[src/rtl/clint_timer.sv]
// Core-local interruptor: msip, mtimecmp and free-running mtime behind a
// single-outstanding request/response port; drives trint and swint.
module clint_timer #(
  parameter logic [63:0] BASE_ADDR = 64'h0000_0000_0200_0000,
  parameter int unsigned TICK_DIV  = 1
) (
  input  logic        clk,
  input  logic        reset,
  input  logic        req_valid,
  input  logic        req_write,
  input  logic [63:0] req_addr,
  input  logic [7:0]  req_strobe,
  input  logic [63:0] req_data,
  output logic        resp_valid,
  output logic [63:0] resp_data,
  output logic        resp_error,
  output logic        trint,
  output logic        swint
);

  localparam int unsigned PW = (TICK_DIV > 1) ? $clog2(TICK_DIV) : 1;
  localparam logic [PW-1:0] PS_LAST = PW'(TICK_DIV - 1);

  typedef enum logic {IDLE, RESP} state_t;

  state_t        state;
  logic [63:0]   mtime;
  logic [63:0]   mtimecmp;
  logic          msip;
  logic [PW-1:0] prescaler;

  logic          tick;
  logic          in_window;
  logic          sel_msip;
  logic          sel_cmp;
  logic          sel_time;
  logic          hit;
  logic          wr;
  logic [63:0]   mask;
  logic [63:0]   rdata;
  logic          unused_addr_bits;

  assign unused_addr_bits = ^req_addr[2:0];

  assign tick      = (prescaler == PS_LAST);
  assign in_window = (req_addr[63:16] == BASE_ADDR[63:16]);
  assign sel_msip  = in_window && (req_addr[15:3] == 13'h0000);
  assign sel_cmp   = in_window && (req_addr[15:3] == 13'h0800);
  assign sel_time  = in_window && (req_addr[15:3] == 13'h17FF);
  assign hit       = sel_msip || sel_cmp || sel_time;
  assign wr        = (state == IDLE) && req_valid && req_write && hit;

  always_comb begin
    mask = '0;
    for (int unsigned i = 0; i < 8; i++) begin
      mask[i*8 +: 8] = {8{req_strobe[i]}};
    end
  end

  always_comb begin
    rdata = '0;
    if (sel_msip)      rdata = {63'd0, msip};
    else if (sel_cmp)  rdata = mtimecmp;
    else if (sel_time) rdata = mtime;
  end

  // A store to mtime takes priority over the tick on the same edge.
  always_ff @(posedge clk or posedge reset) begin
    if (reset) begin
      prescaler <= '0;
      mtime     <= '0;
      mtimecmp  <= '1;
      msip      <= 1'b0;
    end else begin
      prescaler <= tick ? '0 : prescaler + PW'(1);
      if (wr && sel_time)
        mtime <= (mtime & ~mask) | (req_data & mask);
      else if (tick)
        mtime <= mtime + 64'd1;
      if (wr && sel_cmp)
        mtimecmp <= (mtimecmp & ~mask) | (req_data & mask);
      if (wr && sel_msip && req_strobe[0])
        msip <= req_data[0];
    end
  end

  always_ff @(posedge clk or posedge reset) begin
    if (reset) begin
      state      <= IDLE;
      resp_valid <= 1'b0;
      resp_data  <= '0;
      resp_error <= 1'b0;
    end else begin
      case (state)
        IDLE: begin
          if (req_valid) begin
            state      <= RESP;
            resp_valid <= 1'b1;
            resp_error <= !hit;
            resp_data  <= (req_write || !hit) ? '0 : rdata;
          end
        end
        RESP: begin
          state      <= IDLE;
          resp_valid <= 1'b0;
        end
        default: begin
          state      <= IDLE;
          resp_valid <= 1'b0;
        end
      endcase
    end
  end

  assign trint = (mtime >= mtimecmp);
  assign swint = msip;

endmodule
[config.mk]
export PLATFORM = asap7
export DESIGN_NAME = clint_timer
export DESIGN_NICKNAME = d
export VERILOG_FILES = /design/src/rtl/clint_timer.sv
export SDC_FILE = /design/constraint.sdc
export NUM_CORES = 1
export LEC_CHECK = 0
export ABC_AREA = 1
export BUFFER_PORTS_ARGS = -buffer_cell BUFx3_ASAP7_75t_R
export CAP_MARGIN = 20
export CORE_AREA = 1.5 1.5 21.1 21.3
export CORNER = BC
export DETAILED_ROUTE_END_ITERATION = 12
export DIE_AREA = 0 0 22.6 22.8
export GPL_TIMING_DRIVEN = 0
export PLACE_DENSITY = 0.84
export SLEW_MARGIN = 20
export SYNTH_ARGS = -nofsm -noshare
export SYNTH_HDL_FRONTEND = slang
export SYNTH_SLANG_ARGS = --single-unit
[constraint.sdc]
# times in ps, capacitances in fF
create_clock -name clk -period 730 [get_ports clk]
set_clock_uncertainty 15 [all_clocks]
set_input_delay 36.5 -clock clk [delete_from_list [all_inputs] [get_ports clk]]
set_output_delay 36.5 -clock clk [all_outputs]
set_load 5 [all_outputs]
Yosys cells after proc, flatten, opt, wreduce, memory -nomap -nowiden --
Cells that the tools add are included.
Storage, ports and cells: bits in registers 197, input bits 140, output and inout bits 68, logic and storage cells 50
Operators by class: add/sub/neg operators 2, magnitude comparators 1, equality and inequality tests 5, muxes and demuxes 11, bitwise gates (word level) 7, reduce and logical (&&, ||, !) cells 16
Operators by type and width (count):
- 64-bit two-way mux | 6
- 64-bit bitwise AND | 3
- 64-bit OR | 2
- 64-bit by 1-bit adder with 64-bit output, second input constant | 1
- 64-bit >= comparator | 1
- 64-bit NOT | 1
- 48-bit by 10-bit == test with 1-bit output, second input constant | 1
- 13-bit by 12-bit == test with 1-bit output, second input constant | 1
- 13-bit == test, second input constant | 1
- 13-bit logical NOT | 1
- 1-bit logical AND | 10
- 1-bit case mux with 2 select lines | 2
- 1-bit logical OR | 3
- 1-bit two-way mux | 3
- 2-bit by 1-bit != test with 1-bit output, second input constant | 1
- 2-bit != test, second input constant | 1
- 2-bit AND reduction | 1
- 1-bit adder, second input constant | 1
- 1-bit logical NOT | 1
- 1-bit NOT | 1

Depth between registers and ports, before layout --
Gate-level depths: netlist (run 1).
depth after elaboration 7, gate-level depth with buffers 13, mapped depth without buffers 12

Worst setup path after synthesis (run 1) --
No wires, ideal clock.
path kind reg2reg, start point register mtime[1], end point register mtime[61], setup time 15.1 ps, data arrival time 225.1 ps, required time 699.9 ps, path slack 474.9 ps, stages on the path, launching flop included 10, path buffers 0, clock period less this slack 255.1 ps, cell sequence DFFASRHQNx1 -> NOR2x2 -> NAND2x2 -> NOR2x1 -> NAND3x1 -> NOR3x1 -> NAND2x1 -> AND2x2 -> OAI21x1 -> NAND2x1
On the way: word-level cells in the longest chain between the ends 3
RTL lines:
- start, declared | RTL line 27 | logic [63:0] mtime;
- start signal, assigned | RTL line 77 | mtime <= (mtime & ~mask) | (req_data & mask);
- start signal, assigned | RTL line 79 | mtime <= mtime + 64'd1;
- 64-bit by 1-bit adder with 64-bit output | RTL line 79
- 64-bit two-way mux | RTL line 78 | else if (tick)
- 64-bit two-way mux | RTL line 76 | if (wr && sel_time)
No other way between the ends. The select of a mux whose other input is x is not followed. A chain may end at the register's enable or synchronous reset.

Final worst setup path (run 1) --
start point register mtime[60], end point output port trint
On the way: word-level cells in the longest chain between the ends 1
RTL lines:
- 64-bit >= comparator | RTL line 115 | assign trint = (mtime >= mtimecmp);
- end, declared | RTL line 17 | output logic trint,
No other way between the ends.

==> results of run 1 <==
[cells in the final DEF (no fill, tap or decap), types with 9 or more instances in the layout]
cell	instances
BUFx2	346
NAND2x1	288
INVx1	285
NOR2x1	251
BUFx3	222
OAI21x1	213
DFFASRHQNx1	196
TIEHIx1	196
AOI21x1	77
AND3x1	65
OA21x2	56
AND2x2	53
AO21x1	44
XOR2x2	34
OR4x1	26
NAND3x1	25
OAI22x1	23
MAJx2	18
AND4x1	16
XNOR2x2	16
BUFx10	16
NOR2x2	9
[per-layer routing]
metal	global-route usage	vias up	routed length, um
M3	0.295	1400	3010
M4	0.0276	197	712
M6	0	0	2
M5	0.0353	2	201
M1	-	7029	-
M7	0	-	0
M2	0.290	9865	1750
[power by group through the flow]
stage	Clock, uW	Sequential [uW]	Combinational (uW)
CTS	359	274	112
global route	369	274	119
finish	357	274	113
detailed placement	0	281	90.3
global placement	0	283	85.8
floorplan	0	283	49.9
[cells by family after synthesis]
family,count (synthesis),synth area share
flip-flops,196,0.329
buffers and inverters,383,0.0908
AO/OA/AOI/OAI,427,0.217
AND/OR/NAND/NOR,763,0.318
XOR/XNOR,50,0.0355
other,1,0.000194
adder cells (fa/ha/maj),18,0.0105
[area by class of cell]
cell class	count	area (um2)	share of cell area
well taps	144	4.20	0.0148
multi-input cells	1258	131	0.461
clock buffers	28	5.38	0.0189
repair buffers	489	39.8	0.140
flip-flops and latches	196	74.3	0.261
clock inverters	4	0.335	0.00118
tie cells	196	8.57	0.0302
inverters	290	12.8	0.0449
plain buffers	93	7.79	0.0274
[what timing repair did]
action / 4_1_cts / 5_1_grt
hold buffers: 282 / 0
gates resized for setup: 0 / 0
endpoints found under the hold margin: 287 / 0
[metrics by stage]
stage	worst slack (ps)	TNS, ps
finish	386	0
global route	376	0
CTS	388	0
detailed placement	441	0
global placement	-53.9	-2793
floorplan	98.7	0
[sequential cells by signal, indices dropped and copies added (netlist names)]
register / count
resp_error: 1
state: 1
swint: 1
resp_valid: 1
mtime: 64
mtimecmp: 64
resp_data: 64
[worst max-delay path by stage]
stage | startpoint | endpoint | slack (ps) | depth (start not counted)
CTS | mtime[60]$_DFF_PP0_ | trint | 388 | 9
floorplan | reset | mtimecmp[0]$_DFFE_PP1P_ | 99 | 1
detailed placement | req_addr[15] | resp_data[63]$_DFFE_PP0P_ | 441 | 10
global route | mtime[60]$_DFF_PP0_ | trint | 376 | 9
global placement | reset | mtimecmp[30]$_DFFE_PP1P_ | -54 | 2
finish | mtime[60]$_DFF_PP0_ | trint | 386 | 9
[worst max-delay path, stage by stage (launching register included)]
cell and delay [ps]:
DFFASRHQNx1 50, INVx1 26, AO22x1 29, OR4x1 31
NOR2x1 19, OAI21x1 14, NAND2x1 15, NOR2x1 11
OAI21x1 8, BUFx3 18
==> results.sh, run 1 <==
export IMPL_holdPathEnd="mtimecmp[39]$_DFFE_PP1P_"
export IMPL_whs_ps=4.10
export IMPL_power_density_nw_per_um2=2620
export IMPL_ir_worst_vdd_uv=1810
export IMPL_p_total_uw=744
export IMPL_path_max_fanout=6
export IMPL_grt_setup_unrepaired="false"
export IMPL_gp_congestion=0.596
export IMPL_cts_setup_buffers=0
export IMPL_cts_sinks=196
export IMPL_synth_top_cell_area_share=0.329
export IMPL_viasPerCell=6.85
export IMPL_cts_buffers=17
export IMPL_regToRegStartpoint="mtime[2]$_DFF_PP0_"
export IMPL_hp_start="req_data[39]"
export IMPL_finalHoldViolCount=0
export IMPL_final_util=0.748
export IMPL_min_period_ps=344
export IMPL_combPwrFrac=0.152
export IMPL_final_layout_size_suffix_gt1_frac=0.323
export IMPL_syn_inst=1838
export IMPL_synth_area_per_cell_um2=0.123
export IMPL_grt_pass1_vias=17600
export IMPL_ant_nets=0
export IMPL_setup_violations=0
export IMPL_drt_iter0_drc=372
export IMPL_placed_area_um2=258
export IMPL_synth_top_flop_cell="DFFASRHQNx1"
export IMPL_ff2ff_path_depth=9
export IMPL_grt_max_degree=42
export IMPL_syn_cell_area_um2=226
export IMPL_first_pass_iters=4
export IMPL_fillers=1878
export IMPL_grt_usage=0.134
export IMPL_status="finished clean"
export IMPL_end_kind="output port"
export IMPL_die_w_um=22.6
export IMPL_ys_types=37
export IMPL_r2r_setup_slack_ps=428
export IMPL_wl_per_cell_um=2.10
export IMPL_dp_cells=2384
export IMPL_htreeDepth=4
export IMPL_areaGrowthSynthToFinish_pct=25.8
export IMPL_grt_pass1_wl_mm=8.94
export IMPL_cts_buffer_depth=2
export IMPL_slew_headroom=0.666
export IMPL_timing_critical_path_from_type="register"
export IMPL_critPathKind="reg -> out"
export IMPL_portBuffers=202
export IMPL_cts_tree="done"
export IMPL_synth_seq_area_share=0.329
export IMPL_worst_slew_pin_slew_ps=107
export IMPL_crit_required_ps=679
export IMPL_fp_dieH_um=22.8
export IMPL_routed_wl_mm=5.68
export IMPL_io_pins=208
export IMPL_p_int_uw=532
export IMPL_cts_root_buffer="BUFx4"
export IMPL_yosysMostFrequentCell="NAND2x1"
export IMPL_yosys_warnings=1
export IMPL_place_hpwl_mm=4.31
export IMPL_final_cells=2698
export IMPL_clkSlewWorstSetupHoldPaths_ps=17
export IMPL_power_switching_uw=212
export IMPL_n_antenna_cell=0
export IMPL_start_util=0.595
export IMPL_yosys_top_cells_area="DFFASRHQNx1 33%, NAND2x1 11%, OAI21x1 11%"
export IMPL_worstHoldPathType="in -> reg"
export IMPL_leakage_uw=0.176
export IMPL_drv_slew=0
export IMPL_vias=18500
export IMPL_whs_path_depth=6
export IMPL_clock_latency_ps=67
export IMPL_dieArea_um2=515
export IMPL_yosys_register_bits=196
export IMPL_yosysTopAreaCell="DFFASRHQNx1"
export IMPL_drc=0
export IMPL_worstPathArrival_ps=293
export IMPL_coreArea_um2=380
export IMPL_synthTopCellsByCount="288 x NAND2x1, 286 x INVx1, 251 x NOR2x1, 213 x OAI21x1, 196 x DFFASRHQNx1"
export IMPL_synthArstFlopShare=1.00
export IMPL_swShare=0.285
export IMPL_gr_total_overflow=0
export IMPL_pwr_share_seq=0.368
export IMPL_timing_fmax_mhz=2910
export IMPL_clkPwrFrac=0.479
export IMPL_maxCapViolCount=0
export IMPL_rows=72
export IMPL_fin_crit_sh=0.471
export IMPL_r2r_end="mtime[53]$_DFF_PP0_"
export IMPL_final_area_um2=284
export IMPL_fin_nets=2681
No activity file was read; power rests on OpenSTA's default activity.
==> inputs of run 2 (changes only) <==
--- a/config.mk
+++ b/config.mk
@@ -8,12 +8,12 @@
 export ABC_AREA = 1
 export BUFFER_PORTS_ARGS = -buffer_cell BUFx3_ASAP7_75t_R
 export CAP_MARGIN = 20
-export CORE_AREA = 1.5 1.5 21.1 21.3
+export CORE_AREA = 1.5 1.5 22.1 22.3
 export CORNER = BC
 export DETAILED_ROUTE_END_ITERATION = 12
-export DIE_AREA = 0 0 22.6 22.8
+export DIE_AREA = 0 0 23.6 23.8
 export GPL_TIMING_DRIVEN = 0
-export PLACE_DENSITY = 0.84
+export PLACE_DENSITY = 0.81
 export SLEW_MARGIN = 20
 export SYNTH_ARGS = -nofsm -noshare
 export SYNTH_HDL_FRONTEND = slang
==> constraint.sdc (replaced) <==
# times in ps, capacitances in fF
create_clock -name clk -period 278 [get_ports clk]
set_clock_uncertainty 15 [all_clocks]
set_input_delay 13.9 -clock clk [delete_from_list [all_inputs] [get_ports clk]]
set_output_delay 13.9 -clock clk [all_outputs]
set_load 5 [all_outputs]
==> run 2 against run 1 <==
The flow now finishes with violations (negative setup slack). Global-route usage rose by 0.18 points. Total power rose to 2.6 times the previous value. Sequential power rose to 2.6 times the previous value. Via count rose by 9.2%. Critical path depth rose by 2. Worst hold slack improved by 1.2 ps. Combinational power rose to 3.1 times the previous value. Cell area rose by 8.2%. Critical path type unchanged. Largest cell class unchanged. Largest power group unchanged.
==> results.sh, run 2 (synthesized netlist as in run 1, its figures left out) <==
export IMPL_status="finished, violations left"
export IMPL_violations="negative setup slack"
export IMPL_critPathKind="reg -> out"
export IMPL_clkSlewWorstSetupHoldPaths_ps=14
export IMPL_fillers=2042
export IMPL_max_stage_delay_ps=50
export IMPL_slowest_stage="DFFASRHQNx1"
export IMPL_gr_total_overflow=0
export IMPL_gp_congestion=0.594
export IMPL_die_w_um=23.6
export IMPL_dp_cells=2389
export IMPL_largest_registers="mtime (64), mtimecmp (64), resp_data (64)"
export IMPL_io_pins=208
export IMPL_final_util=0.728
export IMPL_worstHoldPathType="in -> reg"
export IMPL_finalHoldViolCount=0
export IMPL_grt_usage=0.136
export IMPL_grt_setup_unrepaired="true"
export IMPL_path_max_fanout=3
export IMPL_viasPerCell=6.72
export IMPL_dieArea_um2=562
export IMPL_areaGrowthSynthToFinish_pct=36.1
export IMPL_first_pass_iters=4
export IMPL_end_kind="output port"
export IMPL_drc=0
export IMPL_fin_crit_sh=1.08
export IMPL_worstPathArrival_ps=270
export IMPL_min_period_ps=299
export IMPL_portBuffers=202
export IMPL_grt_pass1_wl_mm=9.75
export IMPL_timing_fmax_mhz=3340
export IMPL_ant_nets=0
export IMPL_final_cell_mix="563 x BUFx2, 300 x BUFx3, 287 x NAND2x1, 265 x INVx1, 248 x NOR2x1"
export IMPL_cts_sinks=196
export IMPL_wl_m2_mm=1.92
export IMPL_final_cells=3004
export IMPL_route_m4_wl_um=795
export IMPL_start_util=0.535
export IMPL_leakage_uw=0.199
export IMPL_routed_wl_mm=6.36
export IMPL_ir_worst_vdd_uv=4570
export IMPL_rows=76
export IMPL_setup_violations=2
export IMPL_vias=20200
export IMPL_grt_max_degree=71
export IMPL_n_antenna_cell=0
export IMPL_grt_pass1_vias=19200
export IMPL_timing_critical_path_mode_cell="NOR2x1"
export IMPL_place_hpwl_mm=4.37
export IMPL_final_area_um2=307
export IMPL_r2r_setup_slack_ps=-1
export IMPL_placed_area_um2=257
export IMPL_cts_buffer_depth=2
export IMPL_final_common_cell="BUFx2"
export IMPL_slew_headroom=0.564
export IMPL_fin_nets=2979
export IMPL_drv_slew=0
export IMPL_cts_tree="done"
export IMPL_wl_per_cell_um=2.12
export IMPL_final_layout_size_suffix_gt1_frac=0.404
export IMPL_fp_dieH_um=23.8
export IMPL_coreArea_um2=422
export IMPL_power_density_nw_per_um2=6190
export IMPL_dr_wl_m3_mm=3.42
export IMPL_clock_latency_ps=71
export IMPL_timing_critical_path_from_type="register"
export IMPL_htreeDepth=4
export IMPL_cts_root_buffer="BUFx4"
export IMPL_cts_buffers=17
export IMPL_crit_required_ps=249
export IMPL_fin_ws_ps=-21.1
export IMPL_maxCapViolCount=0
export IMPL_worst_slew_pin_slew_ps=140
export IMPL_crit_chain="INVx1 > NOR2x1 > INVx1 > AND3x1 > AOI22x1 > NOR2x1 > OAI21x1 > NAND2x1 > NOR2x1 > OAI21x1 > BUFx3"
export IMPL_drt_iter0_drc=422
==> run 2: power breakdown <==
group / total, uW / switching [uW] / internal [uW]
combinational: 353 / 177 / 176
clock: 829 / 427 / 403
sequential: 720 / 0.479 / 720
==> run 2: metrics by stage <==
stage	setup TNS (ps)	hold WS, ps	worst slack, ps	total power, uW
after floorplan	0	-0.451	22.9	871
after global placement	-1506	13.4	-41.5	966
after detailed placement	-23.3	12.6	-10.4	970
after CTS	-22.2	-29.6	-22.2	1890
after global routing	-41.1	1.36	-32.3	1950
final	-22.4	5.27	-21.1	1900
==> run 2: worst max-delay path, delay by kind of cell (launching register included) <==
kind            cells  cell delay [ps]
compound gates      3               27
simple gates        5               76
flops               1               50
buf+inv             3               43
==> run 2: final timing paths <==
path,start,cells after the start,to
worst min register to register,mtimecmp[19]$_DFFE_PP1P_,1,mtimecmp[19]$_DFFE_PP1P_
worst max register to register,mtime[1]$_DFF_PP0_,10,mtime[28]$_DFF_PP0_
worst max-delay path,mtimecmp[51]$_DFFE_PP1P_,11,trint
worst min-delay path,req_addr[55],8,mtime[32]$_DFF_PP0_
max in group asynchronous,reset,9,mtimecmp[0]$_DFFE_PP1P_
min in group asynchronous,reset,8,mtimecmp[29]$_DFFE_PP1P_
==> run 2: layout make-up <==
cell class                 count  area, um2  area share
tie                          196       8.57      0.0279
clock buffer                  20       3.79      0.0123
tap                          152       4.43      0.0144
inverter                     290       13.1      0.0426
buffer                        93       7.99      0.0260
sequential                   196       74.3       0.242
multi-input combinational   1258        132       0.429
clock inverter                12      0.977     0.00318
timing repair buffer         787       62.4       0.203
==> run 2: repair_timing <==
item / CTS / global route
hold buffers: 494 / 14
endpoints found under the hold margin: 263 / 26
setup buffers: 46 / 27
resized for setup: 26 / 13
pin swaps: 9 / 10
endpoints found under the setup margin: 9 / 20
==> run 2: per-layer routing <==
metal / GRT usage / share of wire / up-vias
M1: - / - / 7620
M2: 0.275 / 0.30 / 10800
M3: 0.305 / 0.54 / 1498
M4: 0.0402 / 0.13 / 221
M5: 0.0368 / 0.037 / 2
M6: 0 / 0.00016 / 0
M7: 0 / 0 / -
==> inputs of run 3 (changes only) <==
--- a/config.mk
+++ b/config.mk
@@ -13,7 +13,7 @@
 export DETAILED_ROUTE_END_ITERATION = 12
 export DIE_AREA = 0 0 23.6 23.8
 export GPL_TIMING_DRIVEN = 0
-export PLACE_DENSITY = 0.81
+export PLACE_DENSITY_LB_ADDON = 0.3
 export SLEW_MARGIN = 20
 export SYNTH_ARGS = -nofsm -noshare
 export SYNTH_HDL_FRONTEND = slang
==> run 3 against run 2 <==
The flow still finishes with violations (negative setup slack). Cell area increased by 0.45%. Final cell count up 0.17%. Flip-flop and latch count unchanged. Sequential share of layout area down 0.11 points. Register-to-register slack better by 6 ps. Fmax up 1.2%. Sequential power barely moved. Highest routed layer is now M5. Die area is the same. Critical path type unchanged. Clock-buffer cell count up 3. Critical endpoint unchanged.
==> results.sh, run 3 (synthesized netlist as in run 1, its figures left out) <==
export IMPL_largest_registers="mtime (64), mtimecmp (64), resp_data (64)"
export IMPL_timing_fmax_mhz=3380
export IMPL_final_cell_mix="550 x BUFx2, 315 x BUFx3, 287 x NAND2x1, 266 x INVx1, 246 x NOR2x1"
export IMPL_clock_latency_ps=67
export IMPL_path_depth=10
export IMPL_cts_root_buffer="BUFx4"
export IMPL_grt_pass1_vias=18900
export IMPL_ir_worst_vdd_uv=4520
export IMPL_cts_buffers=17
export IMPL_worstHoldPathType="in -> reg"
export IMPL_whs_ps=4.48
export IMPL_io_pins=208
export IMPL_rows=76
export IMPL_fin_crit_sh=1.06
export IMPL_path_delay_family="simple AND/OR/NAND/NOR gates"
export IMPL_dieArea_um2=562
export IMPL_grt_pass1_wl_mm=9.68
export IMPL_r2r_setup_slack_ps=5
export IMPL_slowest_stage="DFFASRHQNx1"
export IMPL_critPathKind="reg -> out"
export IMPL_final_layout_size_suffix_gt1_frac=0.405
export IMPL_holdPathEnd="mtime[16]$_DFF_PP0_"
export IMPL_clkSlewWorstSetupHoldPaths_ps=15
export IMPL_drv_slew=0
export IMPL_placed_area_um2=258
export IMPL_wl_per_cell_um=2.10
export IMPL_max_stage_delay_ps=48
export IMPL_crit_chain="INVx2 > BUFx3 > NOR2x1 > OR4x1 > NOR2x1 > OAI21x1 > NAND2x1 > NOR2x1 > OAI21x1 > BUFx3"
export IMPL_grt_setup_unrepaired="true"
export IMPL_final_common_cell="BUFx2"
export IMPL_violations="negative setup slack"
export IMPL_cts_tree="done"
export IMPL_timing_critical_path_from_type="register"
export IMPL_cts_sinks=196
export IMPL_timing_critical_path_mode_cell="NOR2x1"
export IMPL_p_total_uw=1960
export IMPL_viasPerCell=6.73
export IMPL_grt_usage=0.133
export IMPL_worstPathBufferInverterCount=3
export IMPL_power_density_nw_per_um2=6340
export IMPL_end_kind="output port"
export IMPL_finalHoldViolCount=0
export IMPL_gr_total_overflow=0
export IMPL_routed_wl_mm=6.31
export IMPL_slew_headroom=0.284
export IMPL_coreArea_um2=422
export IMPL_htreeDepth=4
export IMPL_path_max_fanout=2
export IMPL_gp_congestion=0.603
export IMPL_fp_dieH_um=23.8
export IMPL_final_seq_area_um2=74.3
export IMPL_leakage_uw=0.201
export IMPL_drc=0
export IMPL_dr_wl_m3_mm=3.38
export IMPL_r2r_end="mtime[50]$_DFF_PP0_"
export IMPL_grt_max_degree=59
export IMPL_first_pass_iters=4
export IMPL_final_cells=3009
export IMPL_whs_path_depth=6
export IMPL_ff2ff_path_depth=11
export IMPL_multiInputGateArea_um2=132
export IMPL_maxCapViolCount=0
export IMPL_min_period_ps=295
export IMPL_crit_required_ps=249
export IMPL_hp_start="req_strobe[2]"
export IMPL_final_area_um2=309
export IMPL_portBuffers=202
export IMPL_drt_iter0_drc=392
export IMPL_final_util=0.732
export IMPL_worstPathArrival_ps=267
export IMPL_die_w_um=23.6
export IMPL_cts_buffer_depth=2
export IMPL_place_hpwl_mm=4.39
export IMPL_regToRegStartpoint="mtime[4]$_DFF_PP0_"
export IMPL_dp_cells=2390
export IMPL_route_m4_wl_um=799
export IMPL_fin_ws_ps=-17.5
export IMPL_start_util=0.535
export IMPL_highest_layer="M5"
export IMPL_setup_violations=1
export IMPL_areaGrowthSynthToFinish_pct=36.7
export IMPL_status="finished, violations left"
export IMPL_ant_nets=0
export IMPL_wl_m2_mm=1.90
export IMPL_n_antenna_cell=0
export IMPL_fin_nets=2984
export IMPL_fillers=2016
export IMPL_worst_slew_pin_slew_ps=229
export IMPL_vias=20300
-- run 3: cell count changes in the layout (fill, tap and decap cells not counted), sizes merged --
cell / previous run / this run
CKINVDC: 0 / 1
INV: 302 / 298
BUF: 900 / 908
-- run 3: cell type report --
| cell class | instances | area share |
|---|---|---|
| repair buffers | 792 | 0.204 |
| well taps | 152 | 0.0144 |
| tie cells | 196 | 0.0278 |
| multi-input cells | 1258 | 0.427 |
| plain buffers | 93 | 0.0263 |
| clock buffers | 23 | 0.0145 |
| clock inverters | 9 | 0.00316 |
| flip-flops and latches | 196 | 0.241 |
| inverters | 290 | 0.0424 |
-- run 3: worst max-delay path by stage --
stage | startpoint | endpoint | slack [ps]
after floorplan | mtime[1]$_DFF_PP0_ | mtime[61]$_DFF_PP0_ | 23
after global placement | reset | mtimecmp[1]$_DFFE_PP1P_ | -48
after detailed placement | mtime[0]$_DFF_PP0_ | mtime[61]$_DFF_PP0_ | -10
after CTS | mtime[60]$_DFF_PP0_ | trint | -20
after global routing | mtime[56]$_DFF_PP0_ | trint | -28
final | mtime[60]$_DFF_PP0_ | trint | -17
-- run 3: repair_timing --
item | 4_1_cts | 5_1_grt
endpoints found under the setup margin | 14 | 30
setup buffers | 41 | 48
endpoints found under the hold margin | 273 | 17
hold buffers | 493 | 5
pin swaps | 8 | 24
gates resized for setup | 23 | 23
-- run 3: stage by stage --
stage	TNS, ps	setup slack [ps]
3_3_place_gp	-1908	-48.1
5_1_grt	-31.2	-27.6
3_5_place_dp	-28.6	-10.1
2_1_floorplan	0	22.9
6_report	-17.5	-17.5
4_1_cts	-20.2	-20.2
-- run 3: routing by layer --
layer | up-vias | global-route usage
M4 | 220 | 0.0294
M6 | 0 | 0
M7 | - | 0
M1 | 7630 | -
M3 | 1539 | 0.299
M2 | 10900 | 0.283
M5 | 0 | 0.0324
-- run 3: worst min-delay path, cell delays in order --
cell and delay [ps]:
BUFx2 10, BUFx2 13, BUFx2 15, BUFx2 25, AOI21x1 13, OAI22x1 7
-- run 3: power breakdown --
group / internal [uW] / switching (uW) / total [uW] / leakage [uW]
clock: 469 / 422 / 891 / 0.00481
combinational: 171 / 175 / 347 / 0.175
sequential: 719 / 0.589 / 720 / 0.0221
